The PDK used here is ASAP7 with modified .lib files: the timing, capacitance and power values were changed, while the .lef, .gds and wire RC files are unchanged. All results below are for the modified .lib, and differ from what the original PDK gives.

### src/rtl/adsr_manager.sv
// ADSR envelope for one voice: one-hot phase FSM plus an 18-bit saturating volume stepped on new_sample.
// Latency: 1 clk from pulse/tick to state/volume; no backpressure, events are single-cycle strobes.
module adsr_manager (
  input  logic        clk,
  input  logic        rst,
  input  logic        new_sample,
  input  logic        new_note_pulse,
  input  logic        release_note_pulse,
  input  logic [6:0]  attack_rate,
  input  logic [6:0]  decay_rate,
  input  logic [6:0]  release_rate,
  input  logic [6:0]  sustain_value,
  output logic [17:0] volume,
  output logic [4:0]  state
);

  typedef enum logic [4:0] {
    IDLE    = 5'b00001,
    ATTACK  = 5'b00010,
    DECAY   = 5'b00100,
    SUSTAIN = 5'b01000,
    RELEASE = 5'b10000
  } state_e;

  localparam logic [17:0] VOL_MAX = 18'h3FFFF;

  state_e      state_q, state_d;
  logic [17:0] volume_q, volume_d;

  // Largest step is 0x20000, so it always fits in the 18-bit volume width.
  function automatic logic [17:0] step_of(input logic [6:0] r);
    return ({11'd0, r} + 18'd1) << 10;
  endfunction

  logic [17:0] sus_lvl;
  logic [17:0] step_a, step_d, step_r;
  logic [18:0] atk_sum;

  always_comb begin
    sus_lvl = {sustain_value, 11'd0};
    step_a  = step_of(attack_rate);
    step_d  = step_of(decay_rate);
    step_r  = step_of(release_rate);
    atk_sum = {1'b0, volume_q} + {1'b0, step_a};

    state_d  = state_q;
    volume_d = volume_q;

    if (new_note_pulse) begin
      state_d = ATTACK;
    end else if (release_note_pulse &&
                 (state_q == ATTACK || state_q == DECAY || state_q == SUSTAIN)) begin
      state_d = RELEASE;
    end else if (new_sample) begin
      case (state_q)
        IDLE: begin
          volume_d = '0;
        end
        ATTACK: begin
          if (atk_sum >= {1'b0, VOL_MAX}) begin
            volume_d = VOL_MAX;
            state_d  = DECAY;
          end else begin
            volume_d = atk_sum[17:0];
          end
        end
        DECAY: begin
          // v - step <= S rewritten as v <= S + step to stay unsigned without wrap.
          if ({1'b0, volume_q} <= ({1'b0, sus_lvl} + {1'b0, step_d})) begin
            volume_d = sus_lvl;
            state_d  = SUSTAIN;
          end else begin
            volume_d = volume_q - step_d;
          end
        end
        SUSTAIN: begin
          volume_d = sus_lvl;
        end
        RELEASE: begin
          if (volume_q <= step_r) begin
            volume_d = '0;
            state_d  = IDLE;
          end else begin
            volume_d = volume_q - step_r;
          end
        end
        default: begin
          volume_d = '0;
          state_d  = IDLE;
        end
      endcase
    end
  end

  always_ff @(posedge clk) begin
    if (rst) begin
      state_q  <= IDLE;
      volume_q <= '0;
    end else begin
      state_q  <= state_d;
      volume_q <= volume_d;
    end
  end

  assign volume = volume_q;
  assign state  = state_q;

endmodule

### config.mk
export PLATFORM = asap7
export DESIGN_NAME = adsr_manager
export DESIGN_NICKNAME = d
export VERILOG_FILES = /design/src/rtl/adsr_manager.sv
export SDC_FILE = /design/constraint.sdc
export NUM_CORES = 1
export LEC_CHECK = 0
export ABC_AREA = 1
export BUFFER_PORTS_ARGS = -buffer_cell BUFx4_ASAP7_75t_R
export CORE_MARGIN = 1
export CORE_UTILIZATION = 50
export CORNER = TC
export DETAILED_ROUTE_END_ITERATION = 6
export PLACE_DENSITY_LB_ADDON = 0.3
export SLEW_MARGIN = 20
export SYNTH_ARGS = -nofsm -noshare
export SYNTH_HDL_FRONTEND = slang
export SYNTH_SLANG_ARGS = --single-unit
export TC_NLDM_LIB_FILES = /design/modified/asap7sc7p5t_AO_RVT_TT_nldm_211120.lib /design/modified/asap7sc7p5t_INVBUF_RVT_TT_nldm_220122.lib /design/modified/asap7sc7p5t_OA_RVT_TT_nldm_211120.lib /design/modified/asap7sc7p5t_SIMPLE_RVT_TT_nldm_211120.lib /design/modified/asap7sc7p5t_SEQ_RVT_TT_nldm_220123.lib
### constraint.sdc
# times in ps, capacitances in fF
create_clock -name clk -period 1458 [get_ports clk]
set_input_delay 72.9 -clock clk [delete_from_list [all_inputs] [get_ports clk]]
set_output_delay 72.9 -clock clk [all_outputs]
set_load 5 [all_outputs]
### asap7_excerpts/config.mk
# From asap7/config.mk (excerpt)
# A value set with ?= is a default, which the design's own settings replace.
export DONT_USE_CELLS          = *x1p*_ASAP7* *xp*_ASAP7*
export DONT_USE_CELLS          += SDF* ICG*
export IO_PLACER_H             ?= M4
export IO_PLACER_V             ?= M5
export PLACE_DENSITY ?= 0.60
export MIN_ROUTING_LAYER       ?= M2
export MIN_CLK_ROUTING_LAYER   ?= M4
export MAX_ROUTING_LAYER       ?= M7
### asap7_excerpts/tech.lef
# From asap7/lef/asap7_tech_1x_201209.lef (excerpt)
LAYER M1
  TYPE ROUTING ;
  DIRECTION VERTICAL ;
  PITCH 0.036 ;
  WIDTH 0.018 ;
END M1
LAYER M2
  TYPE ROUTING ;
  DIRECTION HORIZONTAL ;
  WIDTH 0.018 ;
  PITCH 0.045 0.036 ;
END M2
LAYER M3
  TYPE ROUTING ;
  DIRECTION VERTICAL ;
  PITCH 0.036 ;
  WIDTH 0.018 ;
END M3
LAYER M4
  TYPE ROUTING ;
  DIRECTION HORIZONTAL ;
  PITCH 0.048 ;
  WIDTH 0.024 ;
END M4
LAYER M5
  TYPE ROUTING ;
  DIRECTION VERTICAL ;
  PITCH 0.048 ;
  WIDTH 0.024 ;
END M5
LAYER M6
  TYPE ROUTING ;
  DIRECTION HORIZONTAL ;
  PITCH 0.064 ;
  WIDTH 0.032 ;
END M6
LAYER M7
  TYPE ROUTING ;
  DIRECTION VERTICAL ;
  PITCH 0.064 ;
  WIDTH 0.032 ;
  TYPE ROUTING ;
  DIRECTION VERTICAL ;
END M7
# From asap7/lef/asap7sc7p5t_28_R_1x_220121a.lef (excerpt)
SITE asap7sc7p5t
  CLASS CORE ;
  SIZE 0.054 BY 0.270 ;
END asap7sc7p5t
### asap7_excerpts/setRC.tcl
# From asap7/setRC.tcl (excerpt)
# kohm/um and fF/um, for estimates until the routed wires are extracted.
set_layer_rc -layer M2 -resistance 4.62311E-02 -capacitance 1.84542E-01
set_layer_rc -layer M3 -resistance 3.63251E-02 -capacitance 1.53955E-01
set_layer_rc -layer M4 -resistance 2.03083E-02 -capacitance 1.89434E-01
set_layer_rc -layer M5 -resistance 1.93005E-02 -capacitance 1.71593E-01
set_layer_rc -layer M6 -resistance 1.18619E-02 -capacitance 1.76146E-01
set_layer_rc -layer M7 -resistance 1.25311E-02 -capacitance 1.47030E-01
set_wire_rc -signal -resistance 3.23151E-02 -capacitance 1.73323E-01
set_wire_rc -clock -resistance 5.13971E-02 -capacitance 1.44549E-01
### asap7_excerpts/modified/cells.lib
/* modified .lib: these are not the original PDK's values */
/* An excerpt, not the whole library; the values are the modified ones that the flow read. It holds,
   for a selection of cell families, the type with the most instances after synthesis of the first
   run. Some cells of the worst setup path after layout of the first run are included. Delay tables
   are given for some arcs of that path, cut to the rows and columns near its slews and loads. Where
   several tables fit an arc's edges, the slowest sets its delay; tables that set no delay on this
   path are left out. Further tables are examples, with their first few index points only. All files
   have the units and conditions of the first. Other cells, attributes and tables are omitted. */
/* /design/modified/asap7sc7p5t_AO_RVT_TT_nldm_211120.lib (modified) */
library (asap7sc7p5t_AO_RVT_TT_nldm_211120) {
  delay_model : table_lookup;
  capacitive_load_unit (1,ff);
  leakage_power_unit : "1pW";
  time_unit : "1ps";
  voltage_unit : "1V";
  nom_voltage : 0.7;
  lu_table_template (delay_template_7x7_x1) {
    variable_1 : input_net_transition;
    variable_2 : total_output_net_capacitance;
  }
  power_lut_template (power_template_7x7_x1) {
    variable_1 : input_transition_time;
    variable_2 : total_output_net_capacitance;
  }
  cell (AOI21x1_ASAP7_75t_R) {
    area : 0.11664;
    leakage_power () {
      value : 161.238;
    }
    pin (Y) {
      direction : output;
      function : "(!A1 * !B) + (!A2 * !B)";
      timing () {
        related_pin : "B";
        timing_sense : negative_unate;
        timing_type : combinational;
        when : "(A1 * !A2)";
        cell_rise (delay_template_7x7_x1) {
          index_1 ("20, 40, 80");
          index_2 ("1.44, 2.88, 5.76");
          values ( \
            "19.3569, 25.4547, 37.6064", \
            "25.1557, 32.4939, 44.8259", \
            "32.8144, 42.7005, 58.4781" \
          );
        }
      }
      internal_power () {
        related_pin : "B";
        when : "(!A1 * !A2)";
        rise_power (power_template_7x7_x1) {
          index_1 ("5, 10");
          index_2 ("0.36, 0.72");
          values ( \
            "0.357656, 0.363222", \
            "0.349556, 0.356478" \
          );
        }
      }
    }
    pin (A1) {
      direction : input;
      capacitance : 1.1904;
    }
    pin (A2) {
      direction : input;
      capacitance : 1.03072;
    }
    pin (B) {
      direction : input;
      capacitance : 1.21378;
    }
  }
}
/* /design/modified/asap7sc7p5t_INVBUF_RVT_TT_nldm_220122.lib (modified) */
library (asap7sc7p5t_INVBUF_RVT_TT_nldm_211120) {
  lu_table_template (delay_template_7x7_x1) {
    variable_1 : input_net_transition;
    variable_2 : total_output_net_capacitance;
  }
  cell (BUFx2_ASAP7_75t_R) {
    area : 0.0729;
    leakage_power () {
      value : 159.618;
    }
    pin (Y) {
      direction : output;
      function : "A";
    }
    pin (A) {
      direction : input;
      capacitance : 0.45948;
    }
  }
  cell (BUFx4_ASAP7_75t_R) {
    area : 0.10206;
    pin (Y) {
      direction : output;
      function : "A";
      timing () {
        related_pin : "A";
        timing_sense : positive_unate;
        timing_type : combinational;
        cell_fall (delay_template_7x7_x1) {
          index_1 ("5, 10, 20");
          index_2 ("5.76, 11.52, 23.04");
          values ( \
            "26.5938, 31.879, 40.9945", \
            "28.0522, 33.3382, 42.486", \
            "31.2481, 36.5366, 45.6913" \
          );
        }
      }
    }
    pin (A) {
      direction : input;
      capacitance : 0.463326;
    }
  }
  cell (INVx1_ASAP7_75t_R) {
    area : 0.04374;
    leakage_power () {
      value : 124.827;
    }
    pin (Y) {
      direction : output;
      function : "!A";
    }
    pin (A) {
      direction : input;
      capacitance : 0.663323;
    }
  }
  cell (INVx2_ASAP7_75t_R) {
    area : 0.05832;
    pin (Y) {
      direction : output;
      function : "!A";
      timing () {
        related_pin : "A";
        timing_sense : negative_unate;
        timing_type : combinational;
        cell_rise (delay_template_7x7_x1) {
          index_1 ("10, 20, 40");
          index_2 ("2.88, 5.76, 11.52");
          values ( \
            "12.0824, 18.2961, 30.6415", \
            "16.0047, 22.4429, 34.6819", \
            "21.6902, 30.0361, 42.7682" \
          );
        }
      }
    }
    pin (A) {
      direction : input;
      capacitance : 1.27631;
    }
  }
}
/* /design/modified/asap7sc7p5t_OA_RVT_TT_nldm_211120.lib (modified) */
library (asap7sc7p5t_OA_RVT_TT_nldm_211120) {
  lu_table_template (delay_template_7x7_x1) {
    variable_1 : input_net_transition;
    variable_2 : total_output_net_capacitance;
  }
  cell (OAI21x1_ASAP7_75t_R) {
    area : 0.11664;
    leakage_power () {
      value : 201.722;
    }
    pin (Y) {
      direction : output;
      function : "(!A1 * !A2) + (!B)";
    }
    pin (A1) {
      direction : input;
      capacitance : 1.42387;
    }
    pin (A2) {
      direction : input;
      capacitance : 1.2192;
    }
    pin (B) {
      direction : input;
      capacitance : 1.60088;
    }
  }
  cell (OAI22x1_ASAP7_75t_R) {
    area : 0.1458;
    pin (Y) {
      direction : output;
      function : "(!A1 * !A2) + (!B1 * !B2)";
      timing () {
        related_pin : "B2";
        timing_sense : negative_unate;
        timing_type : combinational;
        when : "(A1 * A2 * !B1)";
        cell_rise (delay_template_7x7_x1) {
          index_1 ("5, 10, 20, 40");
          index_2 ("0.72, 1.44, 2.88, 5.76");
          values ( \
            "15.064, 18.6029, 25.5977, 39.4964", \
            "16.9036, 20.4787, 27.5245, 41.4257", \
            "20.9686, 24.5702, 31.5471, 45.4528", \
            "27.291, 31.9107, 39.897, 53.8719" \
          );
        }
      }
    }
    pin (A1) {
      direction : input;
      capacitance : 1.36995;
    }
    pin (A2) {
      direction : input;
      capacitance : 1.5465;
    }
    pin (B1) {
      direction : input;
      capacitance : 1.2528;
    }
    pin (B2) {
      direction : input;
      capacitance : 1.43589;
    }
  }
}
/* /design/modified/asap7sc7p5t_SIMPLE_RVT_TT_nldm_211120.lib (modified) */
library (asap7sc7p5t_SIMPLE_RVT_TT_nldm_211120) {
  lu_table_template (delay_template_7x7_x1) {
    variable_1 : input_net_transition;
    variable_2 : total_output_net_capacitance;
  }
  power_lut_template (power_template_7x7_x1) {
    variable_1 : input_transition_time;
    variable_2 : total_output_net_capacitance;
  }
  cell (AND2x2_ASAP7_75t_R) {
    area : 0.08748;
    leakage_power () {
      value : 197.718;
    }
    pin (Y) {
      direction : output;
      function : "(A * B)";
      timing () {
        related_pin : "B";
        timing_sense : positive_unate;
        timing_type : combinational;
        cell_fall (delay_template_7x7_x1) {
          index_1 ("20, 40");
          index_2 ("1.44, 2.88");
          values ( \
            "36.5587, 41.1959", \
            "46.2489, 51.047" \
          );
        }
      }
    }
    pin (A) {
      direction : input;
      capacitance : 0.608991;
    }
    pin (B) {
      direction : input;
      capacitance : 0.663166;
    }
  }
  cell (FAx1_ASAP7_75t_R) {
    area : 0.20412;
    leakage_power () {
      value : 273.724;
    }
    pin (CON) {
      direction : output;
      function : "(!A * !B) + (!A * !CI) + (!B * !CI)";
    }
    pin (SN) {
      direction : output;
      function : "(A * B * !CI) + (A * !B * CI) + (!A * B * CI) + (!A * !B * !CI)";
      timing () {
        related_pin : "CI";
        timing_sense : positive_unate;
        timing_type : combinational;
        when : "(A * !B)";
        cell_rise (delay_template_7x7_x1) {
          index_1 ("20, 40");
          index_2 ("1.44, 2.88");
          values ( \
            "46.1101, 68.7814", \
            "51.4703, 74.5066" \
          );
        }
      }
    }
    pin (A) {
      direction : input;
      capacitance : 1.73561;
    }
    pin (B) {
      direction : input;
      capacitance : 1.89687;
    }
    pin (CI) {
      direction : input;
      capacitance : 1.41974;
    }
  }
  cell (NAND2x1_ASAP7_75t_R) {
    area : 0.08748;
    leakage_power () {
      value : 218.965;
    }
    pin (Y) {
      direction : output;
      function : "(!A) + (!B)";
    }
    pin (A) {
      direction : input;
      capacitance : 1.27734;
    }
    pin (B) {
      direction : input;
      capacitance : 1.27753;
    }
  }
  cell (NAND3x1_ASAP7_75t_R) {
    area : 0.16038;
    pin (Y) {
      direction : output;
      function : "(!A) + (!B) + (!C)";
      timing () {
        related_pin : "A";
        timing_sense : negative_unate;
        timing_type : combinational;
        cell_fall (delay_template_7x7_x1) {
          index_1 ("10, 20, 40, 80");
          index_2 ("0.72, 1.44");
          values ( \
            "8.76651, 10.8997", \
            "10.8644, 13.6862", \
            "13.4694, 17.3601", \
            "16.2577, 21.4447" \
          );
        }
      }
    }
    pin (A) {
      direction : input;
      capacitance : 1.66872;
    }
    pin (B) {
      direction : input;
      capacitance : 1.62583;
    }
    pin (C) {
      direction : input;
      capacitance : 1.55832;
    }
  }
  cell (NOR2x1_ASAP7_75t_R) {
    area : 0.08748;
    leakage_power () {
      value : 101.758;
    }
    pin (Y) {
      direction : output;
      function : "(!A * !B)";
    }
    pin (A) {
      direction : input;
      capacitance : 1.01137;
    }
    pin (B) {
      direction : input;
      capacitance : 1.02735;
    }
  }
  cell (NOR2x2_ASAP7_75t_R) {
    area : 0.1458;
    pin (Y) {
      direction : output;
      function : "(!A * !B)";
      timing () {
        related_pin : "B";
        timing_sense : negative_unate;
        timing_type : combinational;
        cell_fall (delay_template_7x7_x1) {
          index_1 ("20, 40");
          index_2 ("5.76, 11.52, 23.04, 46.08");
          values ( \
            "21.8181, 32.0875, 52.5439, 93.3247", \
            "28.7137, 39.9022, 60.2673, 100.981" \
          );
        }
      }
    }
    pin (A) {
      direction : input;
      capacitance : 1.9501;
    }
    pin (B) {
      direction : input;
      capacitance : 2.07134;
    }
  }
  cell (OR2x2_ASAP7_75t_R) {
    area : 0.08748;
    pin (Y) {
      direction : output;
      function : "(A) + (B)";
      timing () {
        related_pin : "B";
        timing_sense : positive_unate;
        timing_type : combinational;
        cell_rise (delay_template_7x7_x1) {
          index_1 ("40, 80, 160");
          index_2 ("1.44, 2.88");
          values ( \
            "24.801, 27.7916", \
            "31.4391, 34.5441", \
            "40.3829, 43.721" \
          );
        }
      }
    }
    pin (A) {
      direction : input;
      capacitance : 0.476314;
    }
    pin (B) {
      direction : input;
      capacitance : 0.489518;
    }
  }
  cell (OR3x1_ASAP7_75t_R) {
    area : 0.08748;
    leakage_power () {
      value : 196.585;
    }
    pin (Y) {
      direction : output;
      function : "(A) + (B) + (C)";
    }
    pin (A) {
      direction : input;
      capacitance : 0.556018;
    }
    pin (B) {
      direction : input;
      capacitance : 0.519878;
    }
    pin (C) {
      direction : input;
      capacitance : 0.520147;
    }
  }
  cell (XOR2x2_ASAP7_75t_R) {
    area : 0.16038;
    leakage_power () {
      value : 323.048;
    }
    pin (Y) {
      direction : output;
      function : "(A * !B) + (!A * B)";
      timing () {
        related_pin : "A";
        timing_sense : positive_unate;
        timing_type : combinational;
        when : "!B";
        cell_fall (delay_template_7x7_x1) {
          index_1 ("10, 20, 40");
          index_2 ("2.88, 5.76");
          values ( \
            "31.1877, 37.0978", \
            "34.3756, 40.287", \
            "40.904, 46.8308" \
          );
        }
      }
      internal_power () {
        related_pin : "B";
        when : "!A";
        rise_power (power_template_7x7_x1) {
          index_1 ("5, 10, 20");
          index_2 ("1.44, 2.88");
          values ( \
            "0.219845, 0.226721", \
            "0.216734, 0.223989", \
            "0.213639, 0.2201" \
          );
        }
      }
    }
    pin (A) {
      direction : input;
      capacitance : 1.19709;
    }
    pin (B) {
      direction : input;
      capacitance : 1.26364;
    }
  }
}
/* /design/modified/asap7sc7p5t_SEQ_RVT_TT_nldm_220123.lib (modified) */
library (asap7sc7p5t_SEQ_RVT_TT_nldm_220123) {
  lu_table_template (delay_template_7x7) {
    variable_1 : input_net_transition;
    variable_2 : total_output_net_capacitance;
  }
  power_lut_template (passive_power_template_7x1) {
    variable_1 : input_transition_time;
  }
  cell (DFFHQNx1_ASAP7_75t_R) {
    area : 0.2916;
    leakage_power () {
      value : 390.553;
    }
    pin (QN) {
      direction : output;
      function : "IQN";
      timing () {
        related_pin : "CLK";
        timing_sense : non_unate;
        timing_type : rising_edge;
        cell_rise (delay_template_7x7) {
          index_1 ("5, 10, 20");
          index_2 ("0.72, 1.44, 2.88");
          values ( \
            "43.6036, 48.1354, 55.5163", \
            "45.2085, 49.7454, 57.1279", \
            "48.2387, 52.7769, 60.1585" \
          );
        }
      }
    }
    pin (CLK) {
      direction : input;
      capacitance : 0.59342;
      internal_power () {
        when : "(!D * !QN)";
        fall_power (passive_power_template_7x1) {
          index_1 ("5, 10");
          values ( \
            "0.453331, 0.45062" \
          );
        }
      }
    }
    pin (D) {
      direction : input;
      capacitance : 0.698528;
    }
    ff (IQN,IQNN) {
      clocked_on : "CLK";
      next_state : "!D";
    }
  }
}
Results with the modified .lib:
# [Yosys cells after proc, flatten, opt, wreduce, memory -nomap -nowiden]
# Cells that the tools add are included.
[op_classes] n_div=0 n_eq_ne=16 reduce_logical=12 addsub=7 n_lt_le_gt_ge=3 mul=0 shifts=0 bitwise_logic=3 muxes=11
[op_table] op="18-bit case mux with 4 select lines" count=1
[op_table] op="18-bit 2-to-1 mux" count=3
[op_table] op="18-bit by 18-bit adder with 19-bit output" count=2
[op_table] op="18-bit subtractor" count=2
[op_table] op="5-bit 2-to-1 mux" count=5
[op_table] op="7-bit by 1-bit adder with 8-bit output, second input constant" count=3
[op_table] op="5-bit case mux with 4 select lines" count=1
[op_table] op="19-bit by 18-bit >= comparator with 1-bit output, second input constant" count=1
[op_table] op="18-bit by 19-bit <= comparator with 1-bit output" count=1
[op_table] op="18-bit <= comparator" count=1
[op_table] op="5-bit AND reduction" count=3
[op_table] op="3-bit by 1-bit inequality test with 1-bit output, second input constant" count=3
[op_table] op="4-bit by 2-bit inequality test with 1-bit output, second input constant" count=2
[op_table] op="2-bit by 1-bit inequality test with 1-bit output, second input constant" count=3
[op_table] op="5-bit by 1-bit equality test with 1-bit output, second input constant" count=1
[op_table] op="5-bit by 2-bit equality test with 1-bit output, second input constant" count=1
[op_table] op="5-bit by 3-bit equality test with 1-bit output, second input constant" count=1
[op_table] op="5-bit by 4-bit equality test with 1-bit output, second input constant" count=1
[op_table] op="5-bit equality test, second input constant" count=1
[op_table] op="4-bit inequality test, second input constant" count=1
[op_table] op="2-bit OR reduction" count=2
[op_table] op="3-bit inequality test, second input constant" count=1
[op_table] op="1-bit inverter" count=3
[op_table] op="3-bit AND reduction" count=1
[op_table] op="other kinds (7)" count=8
[word_totals] mem_bits_ro=0 memories=0 inputBits=33 latchBits=0 ff_bits=23 mem_bits_rw=0 output_inout_bits=23

# [Depth between registers and ports, before layout]
# Gate-level depths: netlist of the first run.
[depth] word_depth=8 depth_mapped=25 ltp_nobuf=24

# [Least setup slack after synthesis of the first run]
# Ideal clock, no wire load.
[synth_timing] kind="input -> register" startpoint="input port decay_rate[0]" endpoint="register state_q[0] (netlist: state[0])" cell_stages=25 n_path_buf=2 path_slack_ps=783.6 arrival_ps=654.9 cell_sequence="BUFx12f -> XOR2x2 -> AND2x2 -> FAx1 -> INVx1 -> NAND2x1 -> AOI21x1 -> MAJx2 -> INVx1 -> NOR2x1 -> OAI22x1 -> FAx1 -> OR2x2 -> AND4x1 -> NAND3x1 -> AOI21x1 -> NAND2x1 -> NOR2x1 -> AOI21x1 -> INVx2 -> NOR2x2 -> BUFx12f -> AOI211x1 -> AOI21x1 -> NAND2x1"
[synth_between] elab_chain_cells=5
[synth_lines] item="start: declaration" line_no="10" text="input logic [6:0] decay_rate,"
[synth_lines] item="7-bit by 1-bit adder with 8-bit output" line_no="32" text="return ({11'd0, r} + 18'd1) << 10;"
[synth_lines] item="18-bit by 18-bit adder with 19-bit output" line_no="69" text="if ({1'b0, volume_q} <= ({1'b0, sus_lvl} + {1'b0, step_d})) begin"
[synth_lines] item="18-bit by 19-bit <= comparator with 1-bit output" line_no="69"
[synth_lines] item="4-bit by 2-bit inequality test with 1-bit output (no line)"
[synth_lines] item="5-bit AND reduction (no line)"
[synth_lines] item="end signal: assignment" line_no="100" text="state_q <= state_d;"
[synth_lines] item="end: declaration" line_no="27" text="state_e state_q, state_d;"
# Every way passes these cells.
# A chain may end at the register's enable or synchronous reset.

# [Final worst setup path of the first run]
[layout_timing] startpoint="input port decay_rate[0]" endpoint="register state_q[1] (netlist: state[1])"
# Same word-level chain as after synthesis.

# [The excerpt's cells in the synthesized netlist of the first run]
[synth_cells_by_type] cell="INVx1" count=65 total_area_um2=2.843
[synth_cells_by_type] cell="NOR2x1" count=41 total_area_um2=3.587
[synth_cells_by_type] cell="AOI21x1" count=34 total_area_um2=3.966
[synth_cells_by_type] cell="XOR2x2" count=28 total_area_um2=4.491
[synth_cells_by_type] cell="BUFx2" count=23 total_area_um2=1.677
[synth_cells_by_type] cell="NAND2x1" count=20 total_area_um2=1.750
[synth_cells_by_type] cell="OR3x1" count=19 total_area_um2=1.662
[synth_cells_by_type] cell="FAx1" count=18 total_area_um2=3.674
[synth_cells_by_type] cell="DFFHQNx1" count=14 total_area_um2=4.082
[synth_cells_by_type] cell="OAI21x1" count=6 total_area_um2=0.700
[synth_cells_by_type] cell="AND2x2" count=6 total_area_um2=0.525
[synth_cells_by_type] cell="OR2x2" count=6 total_area_um2=0.525
[synth_cells_by_type] cell="INVx2" count=4 total_area_um2=0.233
[synth_cells_by_type] cell="NAND3x1" count=3 total_area_um2=0.481
[synth_cells_by_type] cell="NOR2x2" count=1 total_area_um2=0.146
[synth_cells_by_type] cell="OAI22x1" count=1 total_area_um2=0.146
[synth_cells_by_type] cell="types not in the excerpt (24)" count=83 total_area_um2=10.264
[synth_cells_by_type] cell="total" count=372 total_area_um2=40.751

# [Cell delays on the worst setup path of the routed design of the first run]
# Extracted parasitics: loads include the wires, and delays are computed at the effective capacitance, not at the whole load.
[layout_launch] kind="input -> register" port_arrival_ps=72.9
[layout_arcs] cell="BUFx4" pins="A -> Y" edge_in_out="fall -> fall" input_wire_delay_ps=0.0 in_slew_ps=0.1 load_fF=9.17 cell_delay_ps=27.8 out_arrival_ps=100.8
[layout_arcs] cell="XOR2x2" pins="A -> Y" edge_in_out="fall -> fall" input_wire_delay_ps=0.8 in_slew_ps=22.4 load_fF=4.01 cell_delay_ps=37.3 out_arrival_ps=138.9
[layout_arcs] cell="AND2x2" pins="B -> Y" edge_in_out="fall -> fall" input_wire_delay_ps=0.3 in_slew_ps=21.3 load_fF=1.45 cell_delay_ps=37.2 out_arrival_ps=176.4
[layout_arcs] cell="FAx1" pins="CI -> CON" edge_in_out="fall -> rise" input_wire_delay_ps=0.1 in_slew_ps=15.0 load_fF=2.77 cell_delay_ps=33.7 out_arrival_ps=210.2
[layout_arcs] cell="INVx1" pins="A -> Y" edge_in_out="rise -> fall" input_wire_delay_ps=0.2 in_slew_ps=59.3 load_fF=2.46 cell_delay_ps=28.4 out_arrival_ps=238.9
[layout_arcs] cell="NAND2x1" pins="B -> Y" edge_in_out="fall -> rise" input_wire_delay_ps=0.1 in_slew_ps=33.0 load_fF=1.24 cell_delay_ps=19.8 out_arrival_ps=258.8
[layout_arcs] cell="AOI21x1" pins="A1 -> Y" edge_in_out="rise -> fall" input_wire_delay_ps=0.1 in_slew_ps=21.2 load_fF=0.59 cell_delay_ps=13.0 out_arrival_ps=271.9
[layout_arcs] cell="MAJx2" pins="A -> Y" edge_in_out="fall -> fall" input_wire_delay_ps=0.0 in_slew_ps=13.6 load_fF=2.10 cell_delay_ps=26.6 out_arrival_ps=298.5
[layout_arcs] cell="INVx1" pins="A -> Y" edge_in_out="fall -> rise" input_wire_delay_ps=0.2 in_slew_ps=13.2 load_fF=1.05 cell_delay_ps=12.0 out_arrival_ps=310.7
[layout_arcs] cell="NOR2x1" pins="B -> Y" edge_in_out="rise -> fall" input_wire_delay_ps=0.0 in_slew_ps=14.2 load_fF=1.46 cell_delay_ps=14.1 out_arrival_ps=324.9
[layout_arcs] cell="OAI22x1" pins="B2 -> Y" edge_in_out="fall -> rise" input_wire_delay_ps=0.1 in_slew_ps=17.9 load_fF=1.58 cell_delay_ps=24.4 out_arrival_ps=349.4
[layout_arcs] cell="FAx1" pins="CI -> SN" edge_in_out="rise -> rise" input_wire_delay_ps=0.1 in_slew_ps=33.7 load_fF=1.75 cell_delay_ps=54.6 out_arrival_ps=404.1
[layout_arcs] cell="OR2x2" pins="B -> Y" edge_in_out="rise -> rise" input_wire_delay_ps=0.1 in_slew_ps=55.1 load_fF=2.53 cell_delay_ps=29.5 out_arrival_ps=433.7
[layout_arcs] cell="AND4x1" pins="D -> Y" edge_in_out="rise -> rise" input_wire_delay_ps=0.1 in_slew_ps=15.4 load_fF=1.80 cell_delay_ps=55.8 out_arrival_ps=489.7
[layout_arcs] cell="NAND3x1" pins="A -> Y" edge_in_out="rise -> fall" input_wire_delay_ps=0.2 in_slew_ps=37.2 load_fF=1.32 cell_delay_ps=16.2 out_arrival_ps=506.0
[layout_arcs] cell="AOI21x1" pins="B -> Y" edge_in_out="fall -> rise" input_wire_delay_ps=0.1 in_slew_ps=20.2 load_fF=1.49 cell_delay_ps=19.6 out_arrival_ps=525.7
[layout_arcs] cell="NAND2x1" pins="A -> Y" edge_in_out="rise -> fall" input_wire_delay_ps=0.1 in_slew_ps=31.8 load_fF=1.32 cell_delay_ps=14.9 out_arrival_ps=540.7
[layout_arcs] cell="NOR2x1" pins="B -> Y" edge_in_out="fall -> rise" input_wire_delay_ps=0.2 in_slew_ps=18.9 load_fF=1.11 cell_delay_ps=15.1 out_arrival_ps=556.0
[layout_arcs] cell="AOI21x1" pins="A2 -> Y" edge_in_out="rise -> fall" input_wire_delay_ps=0.1 in_slew_ps=19.4 load_fF=1.33 cell_delay_ps=13.9 out_arrival_ps=569.9
[layout_arcs] cell="INVx2" pins="A -> Y" edge_in_out="fall -> rise" input_wire_delay_ps=0.1 in_slew_ps=23.4 load_fF=3.43 cell_delay_ps=18.1 out_arrival_ps=588.2
[layout_arcs] cell="NOR2x2" pins="B -> Y" edge_in_out="rise -> fall" input_wire_delay_ps=0.2 in_slew_ps=22.2 load_fF=11.74 cell_delay_ps=32.6 out_arrival_ps=621.0
[layout_arcs] cell="AOI21x1" pins="A2 -> Y" edge_in_out="fall -> rise" input_wire_delay_ps=0.6 in_slew_ps=55.7 load_fF=5.89 cell_delay_ps=46.9 out_arrival_ps=668.5
[layout_arcs] cell="AOI21x1" pins="A2 -> Y" edge_in_out="rise -> fall" input_wire_delay_ps=0.5 in_slew_ps=67.9 load_fF=2.44 cell_delay_ps=26.2 out_arrival_ps=695.2
[layout_arcs] cell="AOI21x1" pins="A2 -> Y" edge_in_out="fall -> rise" input_wire_delay_ps=0.1 in_slew_ps=31.9 load_fF=1.21 cell_delay_ps=20.0 out_arrival_ps=715.3
[layout_arcs] cell="NOR2x1" pins="B -> Y" edge_in_out="rise -> fall" input_wire_delay_ps=0.1 in_slew_ps=22.6 load_fF=0.86 cell_delay_ps=13.9 out_arrival_ps=729.4
[layout_capture] arrival_ps=729.5 t_required_ps=1492.9 path_slack_ps=763.4

Results with the modified .lib:
==> impl_results.md, run 1 <==
* Status: finished, final reports clean
* Worst Setup Start Kind: input pin
* WP data arrival at 729 ps
* Post-placement cell count at 467
* Die X at roughly 11 µm
* Clock power frac at 0.117
* Ys flop type: DFFHQNx1
* PwrDens at 1210 nW/µm²
* Area of the multi-input gates at 31.1 µm²
* Core area at 79.9 µm²
* Yosys reg bits at 14
* Antenna viol nets, final at 0
* Cell Rows at 33
* R2R Path Start: volume[14]
* CTS Root Cell: BUFx2
* Layout fillers at 463
* Int Pwr at 0.0000285 W
* Final min period at 695 ps
* Initial Util at 0.510
* Psw at 0.0000275 W
* CTS tree: built
* M3 Wirelength at approximately 400 µm
* Register-to-register setup slack at 867 ps
* Maximum clock frequency at about 1.4 GHz
* Synth async-reset ratio at 0
* Sequential share of power at 0.199
* # DRC at 0
* Total wire length at 770 µm
* Max IR drop VDD at approximately 0.00037 V
* Compound-gate portion of the synthesized area at 0.243
* DR pass1 iterations at 4
* Worst-case reg-to-reg path depth at 17
* Largest family of logic cells by synthesized area: simple AND/OR/NAND/NOR gates
* Final #Nets at 457
* Commonest non-fill, non-tap cell in the layout: INVx1
* Clock Tree Buf Depth at 2
* Fin. max-slew vios at 0
* Gate power share at 0.685
* Final period util at 0.476
* Post-route insts no fill at ~470
* GR Overflow Total at 0
* Via density at 6.39
* First-pass GRT wire length at 1.31 mm
* Hold wc startpoint: rst
* Die H at 11.0 µm
* Hold endpoint: volume[8]
* TritonCTS buffer count at 3
* Area growth, synth to finish at 13.5%
* GPL Wtd Cong at roughly 0.55
* Maxcap violations at 0
* Clock sinks at 14
* M2 WL at 287 µm
* Post-synthesis simple-gate area fraction at 0.274
* Htree depth at 1
* M4 wire length at 61 µm
* Buffers added on ports at 55
* N_diodes at 0
* Top Family by Delay on Critical Path: simple AND/OR/NAND/NOR gates
* Hold Crit Class: in -> reg
* Synth Net Count at 423
* Max-slew headroom at 0.573
* Full die area at 122 µm²
* Post-CTS setup buffers at 0
* Cells after Synth at 372
* Sequential share of the synthesized area at 0.100
* Worst-margin pin slew at between 100 and 150 ps
* Worst skew pair latency at 40 ps
* Clk_skew at 3.83 ps
* XOR/XNOR share of the synthesized area at 0.146
* Placed wire-length estimate at about 700 µm
* CP Capture Type: register
* Drt wl/cell at 1.63 µm
* GRT Total Usage at 0.0806
* Final setup fails at 0
* Unique masters post-synth at 40
* RSZ-0062 raised after global routing: no
* Most frequent cells in the layout: INVx1 (65), BUFx4 (55), NOR2x1 (41)
* LEAKAGE at about 55 nW
* Clk slew on worst S/H paths at 28 ps
* Avg Cell Area, Syn at 0.110 µm²
* Reg2reg end: state[1]
* Max stage delay on crit path at 56 ps
* Vias at 3,011
* Hold buffer count at CTS at 0
* Data required time of the worst path at 1493 ps
* # IOs at 56
* Worst path slowest cell: AND4x1
* Share of layout cells above drive strength 1 at 0.319
* Final TNS setup at 0 ps
* Kind of critical path: in -> reg
* Mapped cell area at 40.8 µm²
* Yosys warns at 1
* Largest net degree at the start of global routing at 16
* Adder-cell area share of the yosys netlist at 0.0998
* FF+latch area at a little over 4 µm²
* Critical Path Most Common Cell: AOI21x1
* Vias in the first global route at approximately 3,000
* Buf/Inv on CP at 4
* CP Max Fanout at 12
* Resize count post-CTS at 0
* Worst Hold Depth at 2
* 1st-iter DRT viols at 67
* Final hold violations at 0
* Switching share of power at 0.490
cell families (layout without fill, tap and decap cells):
family | count (synthesis) | count (layout)
simple gates | 115 | 115
buf+inv | 97 | 130
compound gates | 88 | 88
xor+xnor | 37 | 37
fa+ha+maj | 21 | 21
flops | 14 | 14
worst max-delay path by stage:
stage / start / endpoint / slack [ps] / cells after the start
6_report: decay_rate[0] / state[1] / 763 / 25
5_1_grt: decay_rate[0] / state[1] / 742 / 25
4_1_cts: decay_rate[0] / state[1] / 766 / 25
3_5_place_dp: decay_rate[0] / state[0] / 720 / 25
3_3_place_gp: decay_rate[0] / state[0] / 736 / 25
2_1_floorplan: decay_rate[0] / state[0] / 784 / 25
cell usage after synthesis (all sizes together) (2+ instances only):
library cell	count	area share
OA22	2	0.0072
NOR3	3	0.015
AOI22	2	0.0072
MAJ	3	0.0097
AOI211	3	0.013
NOR2	42	0.092
BUF	26	0.057
INV	71	0.079
AO21	26	0.056
OR4	4	0.010
FA	18	0.090
AND3	4	0.0086
AO22	6	0.019
NAND2	22	0.050
DFFHQN	14	0.10
XNOR2	7	0.028
NAND3	4	0.019
OA21	6	0.015
AND4	3	0.0075
OR3	19	0.041
XOR2	30	0.12
OR2	6	0.013
OAI21	6	0.017
AOI21	34	0.097
AND2	6	0.013
metrics by stage:
step | instance area (µm²) | total power, W | utilization | hold slack [ps] | worst slack, ps
after global placement | 46.0 | 0.0000498 | 0.576 | 75.9 | 736
final | 46.2 | 0.0000561 | 0.579 | 58.7 | 763
after floorplan | 40.8 | 0.0000451 | - | 69.0 | 784
after CTS | 46.2 | 0.0000563 | 0.579 | 56.8 | 766
after detailed placement | 46.0 | 0.0000500 | 0.576 | 76.2 | 720
after global routing | 46.2 | 0.0000585 | 0.579 | 57.4 | 742
power groups by stage:
stage,sequential [W],clock [W],combinational (W)
after global routing,0.0000113,0.00000698,0.0000402
after global placement,0.0000115,0,0.0000382
after floorplan,0.0000105,0,0.0000346
after CTS,0.0000112,0.00000657,0.0000385
after detailed placement,0.0000116,0,0.0000385
final,0.0000112,0.00000655,0.0000384
final cells by class:
type,count,area share
clock buffers,3,0.00473
clock inverters,1,0.00126
inverters,71,0.0700
multi-input cells,261,0.673
flip-flops and latches,14,0.0883
well taps,66,0.0416
repair buffers,55,0.121
routing by layer:
metal	track usage	vias to the layer above	part of all wire
M6	0	0	0
M7	0	-	0
M1	-	1201	-
M2	0.175	1622	0.37
M5	0.0140	0	0.029
M4	0.0220	38	0.079
M3	0.176	150	0.52
state kept, by name, summed over array words and instances, names as in the netlist:
signal  cells
volume      9
state       5
Note: power is estimated with default switching activity, not from simulation.
==> run 2, diff against run 1 <==
Clock period 1458 ps to 640 ps, I/O delays scaled along.
Results with the modified .lib:
==> run 2 against run 1 <==
Net effect:
- clock power is 140% higher
- clock-buffer cell count did not move
- global-route usage grew 0.22 points
- register-to-register slack got worse by 760 ps
- critical path depth unchanged
- wire length grew 3.0%
- utilization increased by 1.4 points
- sequential share of layout area down 0.21 points
==> impl_results.md, run 2 (synthesis gave the netlist of run 1 again) <==
* Initial Util at 0.510
* Final TNS setup at 0 ps
* Place WS at -3.73 ps
* Largest net degree at the start of global routing at 16
* Maxcap violations at 0
* Commonest non-fill, non-tap cell in the layout: INVx1
* DR pass1 iterations at 4
* Cell Rows at 33
* Final period util at 0.934
* # IOs at 56
* Final Power at 0.000131 W
* PwrDens at approximately 2800 nW/µm²
* Total wire length at just under 800 µm
* Hold Crit Class: in -> reg
* Fin. max-slew vios at 0
* DR top layer: M5
* Flip-flop count of the largest register after layout at 9
* Worst Setup Start Kind: input pin
* Final hold violations at 0
* Post-route insts no fill at 483
* Htree depth at 1
* Post-placement cell count at 479
* Core area at 79.9 µm²
* Data required time of the worst path at 668 ps
* Area of the multi-input gates at between 30 and 40 µm²
* Clk slew on worst S/H paths at about 29 ps
* Die X at about 11 µm
* RSZ-0062 raised after global routing: no
* Worst-margin pin slew at 120 ps
* M3 Wirelength at around 410 µm
* Vias in the first global route at just under 3,000
* GRT Total Usage at 0.0828
* Worst skew pair latency at 41 ps
* Antenna viol nets, final at 0
* First-pass GRT wire length at 1.33 mm
* Clk_skew at 3.49 ps
* Final min period at 598 ps
* M4 wire length at about 67 µm
* Full die area at around 120 µm²
* Drt wl/cell at around 1.6 µm
* M2 WL at 299 µm
* Buffers added on ports at 55
* Kind of critical path: in -> reg
* Clock Tree Buf Depth at 2
* CTS Root Cell: BUFx2
* Hold buffer count at CTS at 0
* CP Capture Type: register
* Vias at 3,077
* Share of layout cells above drive strength 1 at 0.338
* Die H at between 10 and 15 µm
* Area growth, synth to finish at 16.2%
* Maximum clock frequency at 1.67 GHz
* Via density at about 6.4
* Status: finished, final reports clean
* Max-slew headroom at 0.626
* Placed wire-length estimate at 706 µm
* Layout fillers at 455
* CP Max Fanout at 9
* GPL Wtd Cong at 0.536
* Worst hold slack at 16.9 ps
* Resize count post-CTS at 0
* 1st-iter DRT viols at 77
* Max IR drop VDD at 0.000652 V
* N_diodes at 0
* # DRC at 0
* Post-CTS setup buffers at 0
* Setup ws final at 41.9 ps
* Clock sinks at 14
* Final setup fails at 0
* Most frequent cells in the layout: INVx1 (65), BUFx4 (55), NOR2x1 (41)
* Final #Nets at 469
* LEAKAGE at between 50 and 60 nW
* CTS tree: built
* TritonCTS buffer count at 3
* GR Overflow Total at 0
* FF+latch area at 4.08 µm²
* WP data arrival at 626 ps
-- run 2: cell count changes in the layout (fill, tap and decap cells not counted) --
cell / before / now
BUFx6f: 0 / 1
BUFx3: 0 / 11
-- run 2: power by group --
group | switching (W) | total [W] | internal [W]
Combinational | 0.0000510 | 0.0000919 | 0.0000408
Clock | 0.0000109 | 0.0000156 | 0.00000464
Sequential | 0.00000202 | 0.0000236 | 0.0000216
-- run 2: layer usage --
layer | up-vias | global-route usage
M3 | 177 | 0.175
M5 | 0 | 0.0133
M1 | 1228 | -
M4 | 35 | 0.0220
M6 | 0 | 0
M2 | 1637 | 0.189
M7 | - | 0
-- run 2: worst max-delay path, stage by stage --
cell and delay (ps):
BUFx4 26, XOR2x2 30, AND2x2 33, FAx1 24, INVx1 24, NAND2x1 18
AOI21x1 13, MAJx2 27, INVx1 12, NOR2x1 14, OAI22x1 24, FAx1 53
OR2x2 30, AND4x1 56, NAND3x1 17, AOI21x1 20, NAND2x1 15, NOR2x1 15
AOI21x1 14, INVx2 18, NOR2x2 19, BUFx6f 24, AO21x1 25, AO21x1 26
AOI21x1 14
-- run 2: path summary, 6_finish.rpt --
check / from / cells after the start / to / slack, ps
setup reg to reg: volume[14] / 17 / volume[16] / 105
setup / recovery: decay_rate[0] / 25 / volume[14] / 42
hold reg to reg: state[3] / 2 / state[3] / 77
hold / removal: rst / 2 / volume[8] / 17
-- run 2: area by class of cell --
type | count | area share
multi-input combinational | 261 | 0.657
timing repair buffer | 67 | 0.142
sequential | 14 | 0.0862
inverter | 71 | 0.0683
tap | 66 | 0.0406
clock buffer | 3 | 0.00462
clock inverter | 1 | 0.00123
-- run 2: per-stage QoR --
step | utilization | instance area [µm²]
after floorplan | - | 40.8
after global placement | 0.589 | 47.1
after detailed placement | 0.589 | 47.1
after CTS | 0.593 | 47.4
after global routing | 0.593 | 47.4
final | 0.593 | 47.4
